**config.mk**
```make
export PLATFORM = asap7
export DESIGN_NAME = adc78h90_scanner_flat
export DESIGN_NICKNAME = d
export VERILOG_FILES = /design/src/rtl/adc78h90_scanner_pkg.sv /design/src/rtl/adc78h90_scanner_if.sv /design/src/rtl/adc78h90_scanner_chan_sel.sv /design/src/rtl/adc78h90_scanner.sv /design/src/flat_wrapper.sv
export SDC_FILE = /design/constraint.sdc
export NUM_CORES = 1
export LEC_CHECK = 0
export ABC_AREA = 1
export BUFFER_PORTS_ARGS = -buffer_cell BUFx2_ASAP7_75t_R
export CORE_MARGIN = 1
export CORE_UTILIZATION = 44
export CORNER = TC
export CTS_CLUSTER_DIAMETER = 50
export CTS_CLUSTER_SIZE = 24
export DETAILED_ROUTE_END_ITERATION = 8
export HOLD_SLACK_MARGIN = 2.0
export SYNTH_ARGS = -nofsm -noshare
export SYNTH_HDL_FRONTEND = slang
export SYNTH_SLANG_ARGS = --single-unit
```
**constraint.sdc**
```tcl
# times in ps, capacitances in fF
create_clock -name clk -period 896 [get_ports clk]
set_clock_uncertainty 15 [all_clocks]
set_input_delay 179.2 -clock clk [delete_from_list [all_inputs] [get_ports clk]]
set_output_delay 179.2 -clock clk [all_outputs]
set_load 3 [all_outputs]
```
**src/rtl/adc78h90_scanner_pkg.sv**
```systemverilog
// Shared constants, FSM state type and control-word helper for the ADC78H90 scanner.
package adc78h90_scanner_pkg;

    localparam int unsigned ADC78_CH_W       = 3;
    localparam int unsigned ADC78_DATA_W     = 12;
    localparam int unsigned ADC78_FRAME_BITS = 16;

    typedef enum logic [1:0] {
        StIdle  = 2'd0,
        StSetup = 2'd1,
        StShift = 2'd2,
        StGap   = 2'd3
    } state_e;

    // Control word sent MSB first: two don't-care zeros, channel address, then zeros.
    function automatic logic [ADC78_FRAME_BITS-1:0] ctrl_word(input logic [ADC78_CH_W-1:0] add);
        return {2'b00, add, 11'b0};
    endfunction

endpackage

```
**src/rtl/adc78h90_scanner_if.sv**
```systemverilog
// ADC78H90 SPI pins plus the tagged result stream produced by the scanner.
interface adc78h90_scanner_if;
    import adc78h90_scanner_pkg::*;

    logic                    adc_sclk;
    logic                    adc_mosi;
    logic                    adc_miso;
    logic                    adc_cs_n;
    logic [ADC78_DATA_W-1:0] result_data;
    logic [ADC78_CH_W-1:0]   result_chan;
    logic                    result_valid;
    logic                    busy;

    modport master (
        output adc_sclk, adc_mosi, adc_cs_n, result_data, result_chan, result_valid, busy,
        input  adc_miso
    );

    modport slave (
        input  adc_sclk, adc_mosi, adc_cs_n, result_data, result_chan, result_valid, busy,
        output adc_miso
    );

endinterface

```
**src/rtl/adc78h90_scanner_chan_sel.sv**
```systemverilog
// Next enabled channel strictly above cur, wrapping 7->0; returns cur when no other bit is set.
module adc78h90_scanner_chan_sel
    import adc78h90_scanner_pkg::*;
(
    input  logic [7:0]            mask,
    input  logic [ADC78_CH_W-1:0] cur,
    output logic [ADC78_CH_W-1:0] nxt
);

    // Scan downward so the nearest candidate above cur is the last one assigned.
    always_comb begin
        nxt = cur;
        for (int i = 7; i >= 1; i--) begin
            if (mask[cur + 3'(i)]) begin
                nxt = cur + 3'(i);
            end
        end
    end

endmodule

```
**src/rtl/adc78h90_scanner.sv**
```systemverilog
// Autonomous round-robin scan controller for the ADC78H90 8-channel 12-bit SPI ADC.
// Optional build macro ADC78_AVG_EN adds a per-channel IIR average (12.2 state) on results.
module adc78h90_scanner
    import adc78h90_scanner_pkg::*;
#(
    parameter int unsigned CLK_DIV = 4,
    parameter int unsigned CS_IDLE = 8
) (
    input logic                clk,
    input logic                rst,
    input logic                enable,
    input logic [7:0]          chan_mask,
    adc78h90_scanner_if.master bus
);

    localparam logic [15:0] DivLoad = 16'(CLK_DIV - 1);
    localparam logic [15:0] GapLoad = 16'(CS_IDLE - 1);

    state_e                  state;
    logic [15:0]             cnt;
    logic [3:0]              bit_idx;
    logic [ADC78_DATA_W-1:0] shift;
    logic [ADC78_CH_W-1:0]   addr;
    logic [ADC78_CH_W-1:0]   prev_addr;
    logic                    primed;
    logic                    sclk, mosi, cs_n, valid, busy_q;
    logic [ADC78_DATA_W-1:0] res_data;
    logic [ADC78_CH_W-1:0]   res_chan;

    logic [ADC78_CH_W-1:0]   sel_nxt;
    logic [ADC78_CH_W-1:0]   start_chan;
    logic [15:0]             ctrl;
    logic                    go;
    logic                    frame_end;
    logic [ADC78_DATA_W-1:0] out_data;

    adc78h90_scanner_chan_sel u_chan_sel (
        .mask (chan_mask),
        .cur  (addr),
        .nxt  (sel_nxt)
    );

    // Leaving IDLE reuses the pointer if still enabled, otherwise searches upward from it.
    assign start_chan = chan_mask[addr] ? addr : sel_nxt;
    assign go         = enable && (chan_mask != 8'h00);
    assign ctrl       = ctrl_word(addr);
    assign frame_end  = (state == StShift) && (cnt == 16'd0) && sclk && (bit_idx == 4'd0);

`ifdef ADC78_AVG_EN
    logic [13:0] avg [8];
    logic [7:0]  seeded;
    logic [14:0] diff;
    logic [13:0] avg_nxt;
    logic        emit;

    assign emit = frame_end && primed;

    // IIR step for the channel whose sample is completing; first sample seeds the state.
    always_comb begin
        diff    = {1'b0, shift, 2'b00} - {1'b0, avg[prev_addr]};
        avg_nxt = {shift, 2'b00};
        if (seeded[prev_addr]) begin
            avg_nxt = avg[prev_addr] + 14'($signed(diff) >>> 2);
        end
    end

    assign out_data = avg_nxt[13:2];

    // Averaging storage; only the seed flags are reset.
    always_ff @(posedge clk) begin
        if (rst) begin
            seeded <= '0;
        end else if (emit) begin
            avg[prev_addr]    <= avg_nxt;
            seeded[prev_addr] <= 1'b1;
        end
    end
`else
    assign out_data = shift;
`endif

    // Frame sequencer: SCLK divider, MOSI/MISO shifting, result capture and channel rotation.
    always_ff @(posedge clk) begin
        if (rst) begin
            state     <= StIdle;
            cnt       <= '0;
            bit_idx   <= '0;
            shift     <= '0;
            addr      <= '0;
            prev_addr <= '0;
            primed    <= 1'b0;
            sclk      <= 1'b1;
            mosi      <= 1'b0;
            cs_n      <= 1'b1;
            valid     <= 1'b0;
            busy_q    <= 1'b0;
            res_data  <= '0;
            res_chan  <= '0;
        end else begin
            valid <= 1'b0;
            unique case (state)
                StIdle: begin
                    if (go) begin
                        state  <= StSetup;
                        addr   <= start_chan;
                        cs_n   <= 1'b0;
                        mosi   <= ctrl[15];
                        cnt    <= DivLoad;
                        busy_q <= 1'b1;
                    end
                end
                StSetup: begin
                    if (cnt != 16'd0) begin
                        cnt <= cnt - 16'd1;
                    end else begin
                        state   <= StShift;
                        sclk    <= 1'b0;
                        mosi    <= ctrl[15];
                        bit_idx <= 4'(ADC78_FRAME_BITS - 1);
                        cnt     <= DivLoad;
                    end
                end
                StShift: begin
                    if (cnt != 16'd0) begin
                        cnt <= cnt - 16'd1;
                    end else if (!sclk) begin
                        sclk  <= 1'b1;
                        shift <= {shift[ADC78_DATA_W-2:0], bus.adc_miso};
                        cnt   <= DivLoad;
                    end else if (frame_end) begin
                        // This frame's data belongs to the channel addressed one frame earlier.
                        state     <= StGap;
                        cs_n      <= 1'b1;
                        cnt       <= GapLoad;
                        prev_addr <= addr;
                        primed    <= 1'b1;
                        if (primed) begin
                            valid    <= 1'b1;
                            res_data <= out_data;
                            res_chan <= prev_addr;
                        end
                    end else begin
                        sclk    <= 1'b0;
                        mosi    <= ctrl[bit_idx - 4'd1];
                        bit_idx <= bit_idx - 4'd1;
                        cnt     <= DivLoad;
                    end
                end
                StGap: begin
                    if (cnt != 16'd0) begin
                        cnt <= cnt - 16'd1;
                    end else if (go) begin
                        state <= StSetup;
                        addr  <= sel_nxt;
                        cs_n  <= 1'b0;
                        mosi  <= ctrl[15];
                        cnt   <= DivLoad;
                    end else begin
                        state  <= StIdle;
                        busy_q <= 1'b0;
                        primed <= 1'b0;
                    end
                end
                default: state <= StIdle;
            endcase
        end
    end

    assign bus.adc_sclk     = sclk;
    assign bus.adc_mosi     = mosi;
    assign bus.adc_cs_n     = cs_n;
    assign bus.result_data  = res_data;
    assign bus.result_chan  = res_chan;
    assign bus.result_valid = valid;
    assign bus.busy         = busy_q;

endmodule

```
**src/flat_wrapper.sv**
```systemverilog
// flat-port wrapper written by rule: the top's interface ports become plain ports
module adc78h90_scanner_flat import adc78h90_scanner_pkg::*;
#(
    parameter int unsigned CLK_DIV = 4,
    parameter int unsigned CS_IDLE = 8
)
  (clk, rst, enable, chan_mask, bus_adc_sclk, bus_adc_mosi, bus_adc_cs_n, bus_result_data, bus_result_chan, bus_result_valid, bus_busy, bus_adc_miso);
  adc78h90_scanner_if bus_i ();
  input logic clk;
  input logic rst;
  input logic enable;
  input logic [7:0] chan_mask;
  output wire logic [$bits(bus_i.adc_sclk)-1:0] bus_adc_sclk;
  output wire logic [$bits(bus_i.adc_mosi)-1:0] bus_adc_mosi;
  output wire logic [$bits(bus_i.adc_cs_n)-1:0] bus_adc_cs_n;
  output wire logic [$bits(bus_i.result_data)-1:0] bus_result_data;
  output wire logic [$bits(bus_i.result_chan)-1:0] bus_result_chan;
  output wire logic [$bits(bus_i.result_valid)-1:0] bus_result_valid;
  output wire logic [$bits(bus_i.busy)-1:0] bus_busy;
  input wire logic [$bits(bus_i.adc_miso)-1:0] bus_adc_miso;
  assign bus_adc_sclk = bus_i.adc_sclk;
  assign bus_adc_mosi = bus_i.adc_mosi;
  assign bus_adc_cs_n = bus_i.adc_cs_n;
  assign bus_result_data = bus_i.result_data;
  assign bus_result_chan = bus_i.result_chan;
  assign bus_result_valid = bus_i.result_valid;
  assign bus_busy = bus_i.busy;
  assign bus_i.adc_miso = bus_adc_miso;
  adc78h90_scanner #(.CLK_DIV(CLK_DIV), .CS_IDLE(CS_IDLE)) u_core (.clk(clk), .rst(rst), .enable(enable), .chan_mask(chan_mask), .bus(bus_i));
endmodule
```
==> results.tsv, run 1 <==
stage	metric	value	unit
synthesis	#FFs+latches synth	61	
synthesis	syn_area_per_cell	0.115	um2
cells_and_area	share of cells above drive strength 1	29.7	%
setup_path	Arrival @ worst endpoint	478	ps
synthesis	Synth area leaders	DFFHQNx1 31%, NOR2x1 9.6%, AOI21x1 7.8%	
route	routed vias	3852	
clock_network	Setup Fix Bufs, Post-CTS	0	
synthesis	Mapped Area	58.0	um2
route	drt wl/cell	1.58	um
cells_and_area	Syn-to-layout area delta	9.52	%
global_route	total grt overflow	0	
synthesis	post-synth top area cell	DFFHQNx1	
floorplan	I/O pin count	32	
cells_and_area	Layout fillers	728	
timing	Final Critical Period	434	ps
placement	final RePlAce weighted congestion	0.528	
route	iteration count of the initial detailed-routing pass	2	
floorplan	Die Height	13.5	um
route	Routed Antenna Nets	0	
route	DRC Markers	0	
route	drt initial violations	66	
timing	Setup Viol. Count Final	0	
route	routed wl M3	503	um
route	wl on M2	406	um
pwr	pwr dens	8570	mW/mm2
floorplan	Starting Density	44.7	%
synthesis	Yosys cell types	30	
floorplan	Rows	42	
global_route	GR Util M4	1.74	%
timing	RSZ-0062 raised after global routing	false	
global_route	vias in the first global route	3789	
clock_network	H-tree levels	3	
clock_network	cts bufs inserted	9	
pwr	Leak	0.0577	uW
synthesis	Syn. warnings	1	
setup_path	crit path capture type	flop	
route	routed wl M4	48	um
clock_network	Worst-path clk slew	21	ps
global_route	grt M3 use	15.0	%
timing	Max-slew headroom	21.4	%
timing	Tcrit/Tclk final	48.5	%
timing	setup tns final	0	ps
outcome	status	finished, final reports clean	
route	DR vias/cell	6.21	
clock_network	hold buffers post-CTS	0	
timing	fmax	2300	MHz
synthesis	post-synthesis sequential area ratio	30.7	%
cells_and_area	antenna diode count	0	
clock_network	CTS tree	built	
clock_network	Longest Clk Path Bufs	2	
setup_path	Worst setup SP type	flop	
pwr	maximum vdd drop	2.20	mV
synthesis	post-synth top area share	30.7	%
clock_network	CTS Sinks	61	
timing	pins over their slew limit	0	
setup_path	Max Fanout on Critical Path	30	
timing	slew at the pin closest to its max-slew limit	252	ps
timing	Final Hold Viols	0	
setup_path	Crit path required time	940	ps
global_route	Most Crowded Layer GR	M2	
synthesis	Syn Nets	517	
placement	Port-buffer cells	31	
floorplan	Die ar.	182	um2
run	number of max-cap violations	0	
floorplan	Die W	13.5	um
cells_and_area	final net count	543	
global_route	largest net degree at the start of global routing	31	
placement	HPWL after DPL	753	um
setup_path	Setup CP Type	flop to flop	
timing	Final Hold Slack	50.0	ps
global_route	first-pass GRT wire length	1680	um
worst_hold_path	worst min path class	flop to flop	
clock_network	Resized cells post-CTS	0	
synthesis	cell count after synthesis	505	
clock_network	Clock Latency Late Sink	63	ps
clock_network	Root Buffer	BUFx4	
global_route	GRT Total Usage	7.09	%
global_route	M2 usage	15.5	%
floorplan	core area	130	um2
route	Routed WL	980	um
==> cell usage in the layout, fill, tap and decap left out, drive strengths merged <==
cell type  synthesis  final
AND2              51     51
AND3              19     19
AND4               5      5
AO21              35     35
AO22               2      2
AOI21             39     39
AOI211             2      2
BUF               17     46
DFFHQN            61     61
INV               78     80
NAND2             38     38
NAND3              4      4
NOR2              72     72
NOR3               2      2
OA21              31     31
OA211              1      1
OAI21             25     25
OAI22              2      2
OR2                4      4
OR3                7      7
OR4                1      1
XNOR2              2      2
XOR2               7      7
==> logic make-up after synthesis <==
kind of cell    Yosys count  synth area share, %
simple gates            203                 32.6
compound gates          137                 25.4
buf+inv                  95                 8.89
flops                    61                 30.7
xor+xnor                  9                 2.49
==> per-layer routing <==
metal	up-vias	share of wire, %
M3	104	51
M6	0	0
M5	0	2.2
M7	-	0
M4	22	4.9
M1	1663	-
M2	2063	41
==> flip-flops by register name, summed over array words and instances, names as in the netlist <==
| name | flops |
|---|---|
| u_core.state | 2 |
| u_core.bus.busy | 1 |
| u_core.bus.adc_sclk | 1 |
| u_core.bus.result_chan | 3 |
| u_core.bit_idx | 4 |
| u_core.bus.result_data | 12 |
| u_core.cnt | 16 |
| u_core.primed | 1 |
| u_core.bus.adc_cs_n | 1 |
| u_core.out_data | 12 |
| u_core.bus.adc_mosi | 1 |
| u_core.bus.result_valid | 1 |
| u_core.addr | 3 |
| u_core.prev_addr | 3 |
==> critical path: stages, from the launching register on <==
cell	delay (ps)
DFFHQNx1	73
AND4x1	41
AND2x2	30
INVx1	22
NOR2x2	22
NAND2x1	23
OR3x1	115
AND2x2	55
OA21x2	24
==> cells in the mapped netlist, drive strengths merged <==
cell,n
AND4,5
NOR2,72
OA21,31
AOI21,39
OAI21,25
DFFHQN,61
AO22,2
INV,78
OR4,1
AOI211,2
BUF,17
XNOR2,2
AO21,35
AND3,19
AND2,51
OR2,4
OAI22,2
NAND3,4
NAND2,38
XOR2,7
OR3,7
NOR3,2
OA211,1
==> path summary, 6_finish.rpt <==
path / startpoint / end / slack (ps) / cells after the start
min: u_core.primed / u_core.bus.result_valid / 50 / 1
max: u_core.cnt[0] / u_core.bus.result_data[9] / 462 / 8
min reg2reg: u_core.primed / u_core.bus.result_valid / 50 / 1
max reg2reg: u_core.cnt[0] / u_core.bus.result_data[9] / 462 / 8
==> power by group <==
group	internal, uW	total, uW	switching [uW]	leakage, uW
clock	49.9	82.3	32.3	0.00329
combinational	126	332	206	0.0410
sequential	108	131	22.1	0.0134
==> through the flow <==
step	total power, uW	utilization [%]	area [um2]	instances	setup WS, ps
3_5_place_dp	468	47.1	61.1	604	428
3_3_place_gp	465	47.1	61.1	604	433
5_1_grt	569	49.0	63.6	620	441
4_1_cts	548	49.0	63.6	620	460
6_report	545	49.0	63.6	620	462
2_1_floorplan	441	-	58.0	505	489
==> layout make-up <==
class                   instances  area [um2]  area share, %
well taps                      84        2.45           3.85
repair buffers                 32        2.35           3.69
inverters                      78        3.48           5.48
clock buffers                  14        2.23           3.51
multi-input cells             349        35.1           55.2
flip-flops and latches         61        17.8           28.0
clock inverters                 2       0.175          0.275
Note: power is estimated with default switching activity, not from simulation.
==> inputs of run 2 (changes only) <==
==> constraint.sdc (replaced) <==
# times in ps, capacitances in fF
create_clock -name clk -period 420 [get_ports clk]
set_clock_uncertainty 15 [all_clocks]
set_input_delay 84 -clock clk [delete_from_list [all_inputs] [get_ports clk]]
set_output_delay 84 -clock clk [all_outputs]
set_load 3 [all_outputs]
==> run 2 against run 1 <==
  * Die area is the same
  * First-iteration DRC count down 26%
  * Largest cell class unchanged
  * Worst hold slack worse by 8.4 ps
  * Highest routed layer unchanged
  * Global-route usage increased by 0.13 points
  * Flip-flop and latch count is the same
  * Critical endpoint is now u_core.bus.result_data[1]
  * Clock-buffer cell count decreased by 1
==> results.tsv, run 2 (synthesized netlist as in run 1, its figures left out) <==
stage	metric	value	unit	change
clock_network	Setup Fix Bufs, Post-CTS	0		unchanged
setup_path	reg2reg start	u_core.cnt[0]		unchanged
setup_path	Setup CP Type	flop to flop		unchanged
cells_and_area	final net count	551		was 543
timing	Final Hold Viols	0		unchanged
cells_and_area	Final Util	49.5	%	was 49.0%
clock_network	H-tree levels	3		unchanged
route	iteration count of the initial detailed-routing pass	3		was 2
cells_and_area	Non-Filler Instances	628		was 620
clock_network	CTS Sinks	61		unchanged
setup_path	Worst Path Buf+Inv	2		was 1
setup_path	Critical-path top delay cell	DFFHQNx1		was OR3x1
clock_network	CTS tree	built		unchanged
floorplan	Die ar.	182	um2	unchanged
cells_and_area	number of flip-flops in the largest register	16		unchanged
global_route	first-pass GRT wire length	1690	um	was 1680 um
setup_path	Critical Path Start	u_core.cnt[0]		unchanged
floorplan	core area	130	um2	unchanged
setup_path	crit path capture type	flop		unchanged
floorplan	I/O pin count	32		unchanged
setup_path	CP most frequent cell	AND2x2		unchanged
setup_path	cell family with most CP delay	simple AND/OR/NAND/NOR gates		unchanged
placement	HPWL after DPL	761	um	was 753 um
route	drt initial violations	49		was 66
timing	Final Hold Slack	41.6	ps	was 50.0 ps
pwr	Seq pwr share	23.6	%	was 24.0%
placement	final RePlAce weighted congestion	0.522		was 0.528
pwr	pwr dens	18100	mW/mm2	was 8570 mW/mm2
placement	Port-buffer cells	31		unchanged
timing	Max-slew headroom	67.0	%	was 21.4%
cells_and_area	post-route cell area	64.2	um2	was 63.6 um2
timing	slew at the pin closest to its max-slew limit	106	ps	was 252 ps
clock_network	Clock Latency Late Sink	63	ps	about the same
pwr	switch share	47.7	%	was 47.8%
floorplan	Starting Density	44.7	%	unchanged
route	Routed WL	992	um	was 980 um
clock_network	Resized cells post-CTS	0		unchanged
worst_hold_path	worst min path class	input pin to flop		was flop to flop
placement	Placed Instance Area	61.9	um2	was 61.1 um2
global_route	largest net degree at the start of global routing	31		unchanged
setup_path	Crit path required time	465	ps	was 940 ps
timing	Tcrit/Tclk final	91.0	%	was 48.5%
setup_path	Max Fanout on Critical Path	30		unchanged
worst_hold_path	hold wc startpoint	bus_adc_miso		was u_core.primed
pwr	maximum vdd drop	4.03	mV	was 2.20 mV
clock_network	cts bufs inserted	9		unchanged
cells_and_area	antenna diode count	0		unchanged
cells_and_area	most frequent cells in the layout	73 x INVx1, 64 x NOR2x1, 61 x DFFHQNx1		unchanged
pwr	Comb pwr share	61.7	%	was 60.9%
cells_and_area	commonest non-fill, non-tap cell in the layout	INVx1		unchanged
setup_path	worst path cell trace	AND4x1 > AND2x2 > INVx1 > NOR2x2 > NAND2x1 > OR3x1 > BUFx3 > AND2x2 > OA21x2		was AND4x1 > AND2x2 > INVx1 > NOR2x2 > NAND2x1 > OR3x1 > AND2x2 > OA21x2
cells_and_area	Syn-to-layout area delta	10.7	%	was 9.52%
timing	pins over their slew limit	0		unchanged
floorplan	Die W	13.5	um	unchanged
route	drt wl/cell	1.58	um	about the same
setup_path	Worst setup SP type	flop		unchanged
timing	RSZ-0062 raised after global routing	false		unchanged
clock_network	hold buffers post-CTS	0		unchanged
floorplan	Rows	42		unchanged
route	routed vias	3879		was 3852
global_route	vias in the first global route	3709		was 3789
pwr	Switching Power	556	uW	was 260 uW
setup_path	Arrival @ worst endpoint	427	ps	was 478 ps
clock_network	Longest Clk Path Bufs	2		unchanged
route	DRC Markers	0		unchanged
clock_network	Worst-path clk slew	22	ps	was 21 ps
timing	fmax	2620	MHz	was 2300 MHz
global_route	total grt overflow	0		unchanged
global_route	GRT Total Usage	7.22	%	was 7.09%
route	DR vias/cell	6.18		was 6.21
clock_network	Root Buffer	BUFx4		unchanged
timing	setup tns final	0	ps	unchanged
cells_and_area	Reg with most FFs	u_core.cnt		unchanged
outcome	status	finished, final reports clean		unchanged
pwr	clock share of power	14.7	%	was 15.1%
floorplan	Die Height	13.5	um	unchanged
pwr	Leak	0.0590	uW	was 0.0577 uW
timing	Final Critical Period	382	ps	was 434 ps
pwr	Power Internal	609	uW	was 284 uW
run	number of max-cap violations	0		unchanged
setup_path	delay of the slowest cell on the worst path	73	ps	was 115 ps
timing	Setup Viol. Count Final	0		unchanged
cells_and_area	share of cells above drive strength 1	30.7	%	was 29.7%
placement	Cells after DPL	612		was 604
route	Routed Antenna Nets	0		unchanged
==> run 2: cell types whose count changed in the layout (fill, tap and decap cells not counted) <==
| cell | previous run | this run |
|---|---|---|
| BUFx3 | 1 | 8 |
| BUFx4f | 2 | 1 |
| BUFx6f | 0 | 1 |
| INVx5 | 1 | 0 |
| INVx3 | 1 | 3 |
==> run 2: tightest hold or removal path: cells and delay by family <==
family	cells	cell delay, ps
AO/OA/AOI/OAI	1	19
buffers and inverters	1	15
AND/OR/NAND/NOR	1	18
==> run 2: power groups by stage <==
stage	combinational [uW]	clock (uW)	sequential (uW)
CTS	721	174	275
global placement	717	0	283
global route	756	180	278
floorplan	670	0	271
detailed placement	719	0	283
finish	719	171	275
==> run 2: cell type report <==
class / instances / area [um2]
multi-input combinational: 349 / 35.1
sequential: 61 / 17.8
tap: 84 / 2.45
clock buffer: 13 / 2.11
clock inverter: 3 / 0.219
timing repair buffer: 40 / 3.11
fill: 704 / 65.6
inverter: 78 / 3.48
==> run 2: final timing paths <==
kind,end,slack (ps),cells past startpoint
worst max register to register,u_core.bus.result_data[1],38,9
worst max-delay path,u_core.bus.result_data[1],38,9
worst min-delay path,u_core.out_data[0],42,3
worst min register to register,u_core.bus.result_valid,52,1
==> run 2: stage by stage <==
step	power (uW)	worst slack [ps]
2_1_floorplan	941	80.8
3_3_place_gp	1000	47.5
3_5_place_dp	1000	46.8
4_1_cts	1170	43.2
5_1_grt	1210	24.9
6_report	1170	38.0
==> run 2: routing by layer <==
layer	track usage, %	wire [um]
M2	15.4	410
M3	15.0	502
M4	1.74	45
M5	2.98	33
M6	0	0
M7	0	0
==> inputs of run 3 (changes only) <==
--- a/config.mk
+++ b/config.mk
@@ -7,13 +7,17 @@
 export LEC_CHECK = 0
 export ABC_AREA = 1
 export BUFFER_PORTS_ARGS = -buffer_cell BUFx2_ASAP7_75t_R
-export CORE_MARGIN = 1
-export CORE_UTILIZATION = 44
+export CAP_MARGIN = 20
+export CELL_PAD_IN_SITES_DETAIL_PLACEMENT = 1
+export CELL_PAD_IN_SITES_GLOBAL_PLACEMENT = 2
+export CORE_MARGIN = 2
+export CORE_UTILIZATION = 39
 export CORNER = TC
 export CTS_CLUSTER_DIAMETER = 50
 export CTS_CLUSTER_SIZE = 24
 export DETAILED_ROUTE_END_ITERATION = 8
 export HOLD_SLACK_MARGIN = 2.0
+export PLACE_DENSITY_LB_ADDON = 0.1
 export SYNTH_ARGS = -nofsm -noshare
 export SYNTH_HDL_FRONTEND = slang
 export SYNTH_SLANG_ARGS = --single-unit
==> run 3 against run 2 <==
  * Sequential power about the same
  * Clock-buffer cell count down 1
  * Core utilization down 4.8 points
  * Routed wire length up 14%
  * Total power down 0.21%
  * Largest power group unchanged
  * Register-to-register slack better by 2 ps
==> results.tsv, run 3 (synthesized netlist as in run 1, its figures left out) <==
stage	metric	value	unit	change
outcome	status	finished, final reports clean		unchanged
route	routed wl M3	498	um	was 502 um
cells_and_area	Syn-to-layout area delta	10.7	%	unchanged
clock_network	CTS Sinks	61		unchanged
global_route	first-pass GRT wire length	1870	um	was 1690 um
timing	fmax	2630	MHz	was 2620 MHz
timing	Final Critical Period	380	ps	was 382 ps
timing	pins over their slew limit	0		unchanged
route	iteration count of the initial detailed-routing pass	2		was 3
setup_path	Crit path required time	466	ps	was 465 ps
cells_and_area	commonest non-fill, non-tap cell in the layout	INVx1		unchanged
run	number of max-cap violations	0		unchanged
clock_network	hold buffers post-CTS	0		unchanged
setup_path	Setup CP Type	flop to flop		unchanged
route	routed wl M4	49	um	was 45 um
clock_network	CTS tree	built		unchanged
route	routed vias	3912		was 3879
global_route	vias in the first global route	3872		was 3709
clock_network	Longest Clk Path Bufs	2		unchanged
timing	Final Hold Viols	0		unchanged
cells_and_area	post-route cell area	64.2	um2	unchanged
route	wl on M2	558	um	was 410 um
floorplan	Starting Density	40.4	%	was 44.7%
route	drt initial violations	60		was 49
cells_and_area	final net count	550		was 551
pwr	pwr dens	18100	mW/mm2	about the same
worst_hold_path	worst min path class	input pin to flop		unchanged
setup_path	crit path capture type	flop		unchanged
global_route	total grt overflow	0		unchanged
setup_path	Worst setup SP type	flop		unchanged
clock_network	H-tree levels	3		unchanged
placement	Placed Instance Area	61.9	um2	about the same
pwr	maximum vdd drop	3.60	mV	was 4.03 mV
timing	slew at the pin closest to its max-slew limit	103	ps	was 106 ps
placement	final RePlAce weighted congestion	0.541		was 0.522
route	highest routed layer	M5		unchanged
cells_and_area	most frequent cells in the layout	73 x INVx1, 64 x NOR2x1, 61 x DFFHQNx1		unchanged
route	Routed WL	1130	um	was 992 um
clock_network	Resized cells post-CTS	0		unchanged
placement	HPWL after DPL	864	um	was 761 um
timing	setup tns final	0	ps	unchanged
route	DRC Markers	0		unchanged
timing	Max-slew headroom	67.8	%	was 67.0%
floorplan	core area	144	um2	was 130 um2
pwr	Leak	0.0585	uW	was 0.0590 uW
floorplan	Die Height	16.2	um	was 13.5 um
timing	RSZ-0062 raised after global routing	false		unchanged
clock_network	cts bufs inserted	9		unchanged
setup_path	Arrival @ worst endpoint	426	ps	was 427 ps
placement	Port-buffer cells	31		unchanged
global_route	GRT Total Usage	5.40	%	was 7.22%
clock_network	Worst-path clk slew	23	ps	was 22 ps
clock_network	Clock Latency Late Sink	64	ps	was 63 ps
floorplan	Die W	16.2	um	was 13.5 um
clock_network	Root Buffer	BUFx4		unchanged
route	DR vias/cell	6.20		was 6.18
timing	Tcrit/Tclk final	90.5	%	was 91.0%
cells_and_area	share of cells above drive strength 1	30.6	%	was 30.7%
global_route	largest net degree at the start of global routing	34		was 31
floorplan	Die ar.	262	um2	was 182 um2
cells_and_area	Reg with most FFs	u_core.cnt		unchanged
timing	Setup Viol. Count Final	0		unchanged
clock_network	Setup Fix Bufs, Post-CTS	0		unchanged
setup_path	Max Fanout on Critical Path	30		unchanged
cells_and_area	number of flip-flops in the largest register	16		unchanged
cells_and_area	Layout fillers	996		was 704
cells_and_area	antenna diode count	0		unchanged
floorplan	I/O pin count	32		unchanged
route	Routed Antenna Nets	0		unchanged
floorplan	Rows	44		was 42
route	drt wl/cell	1.79	um	was 1.58 um
==> run 3: cell types whose count changed in the layout (fill, tap and decap cells not counted), sizes merged <==
cell     delta
CKINVDC     +1
BUF         -2
==> run 3: worst max-delay path, stage by stage (launching register included) <==
cell and delay, ps:
DFFHQNx1 74, AND4x1 41, AND2x2 31, INVx1 22
NOR2x2 22, NAND2x1 22, OR3x1 33, BUFx3 43
AND2x2 38, OA21x2 23
==> run 3: layer usage <==
metal  vias up  global-route usage, %
M2        2131                   13.4
M6           0                      0
M1        1677                      -
M4          19                   1.54
M5           0                   1.46
M7           -                      0
M3          85                   9.84
==> run 3: worst paths after layout <==
check,from,to,slack [ps],depth (start not counted)
max,u_core.cnt[0],u_core.bus.result_data[7],40,9
min,bus_adc_miso,u_core.out_data[0],42,3
max reg2reg,u_core.cnt[0],u_core.bus.result_data[7],40,9
min reg2reg,u_core.primed,u_core.bus.result_valid,50,1
==> run 3: power breakdown <==
part | switching [uW] | internal (uW) | total, uW
Combinational | 452 | 275 | 727
Clock | 74.8 | 87.5 | 162
Sequential | 41.8 | 231 | 273
==> run 3: per-stage QoR <==
stage               hold slack [ps]  utilization (%)  setup slack (ps)  total power (uW)  std cells
global placement               50.9             43.1              43.9              1010        615
finish                         41.9             44.7              40.1              1160        631
global route                   40.1             44.7              23.6              1220        631
CTS                            40.3             44.7              41.4              1170        631
detailed placement             49.9             43.1              39.8              1010        615
floorplan                      45.0                -              80.8               941        505
==> run 3: cell type report <==
| type | count | area (um2) | area share [%] |
|---|---|---|---|
| clock inverter | 4 | 0.598 | 0.931 |
| inverter | 78 | 3.48 | 5.42 |
| tap | 88 | 2.57 | 3.99 |
| timing repair buffer | 39 | 2.96 | 4.61 |
| sequential | 61 | 17.8 | 27.7 |
| clock buffer | 12 | 1.76 | 2.75 |
| multi-input combinational | 349 | 35.1 | 54.6 |
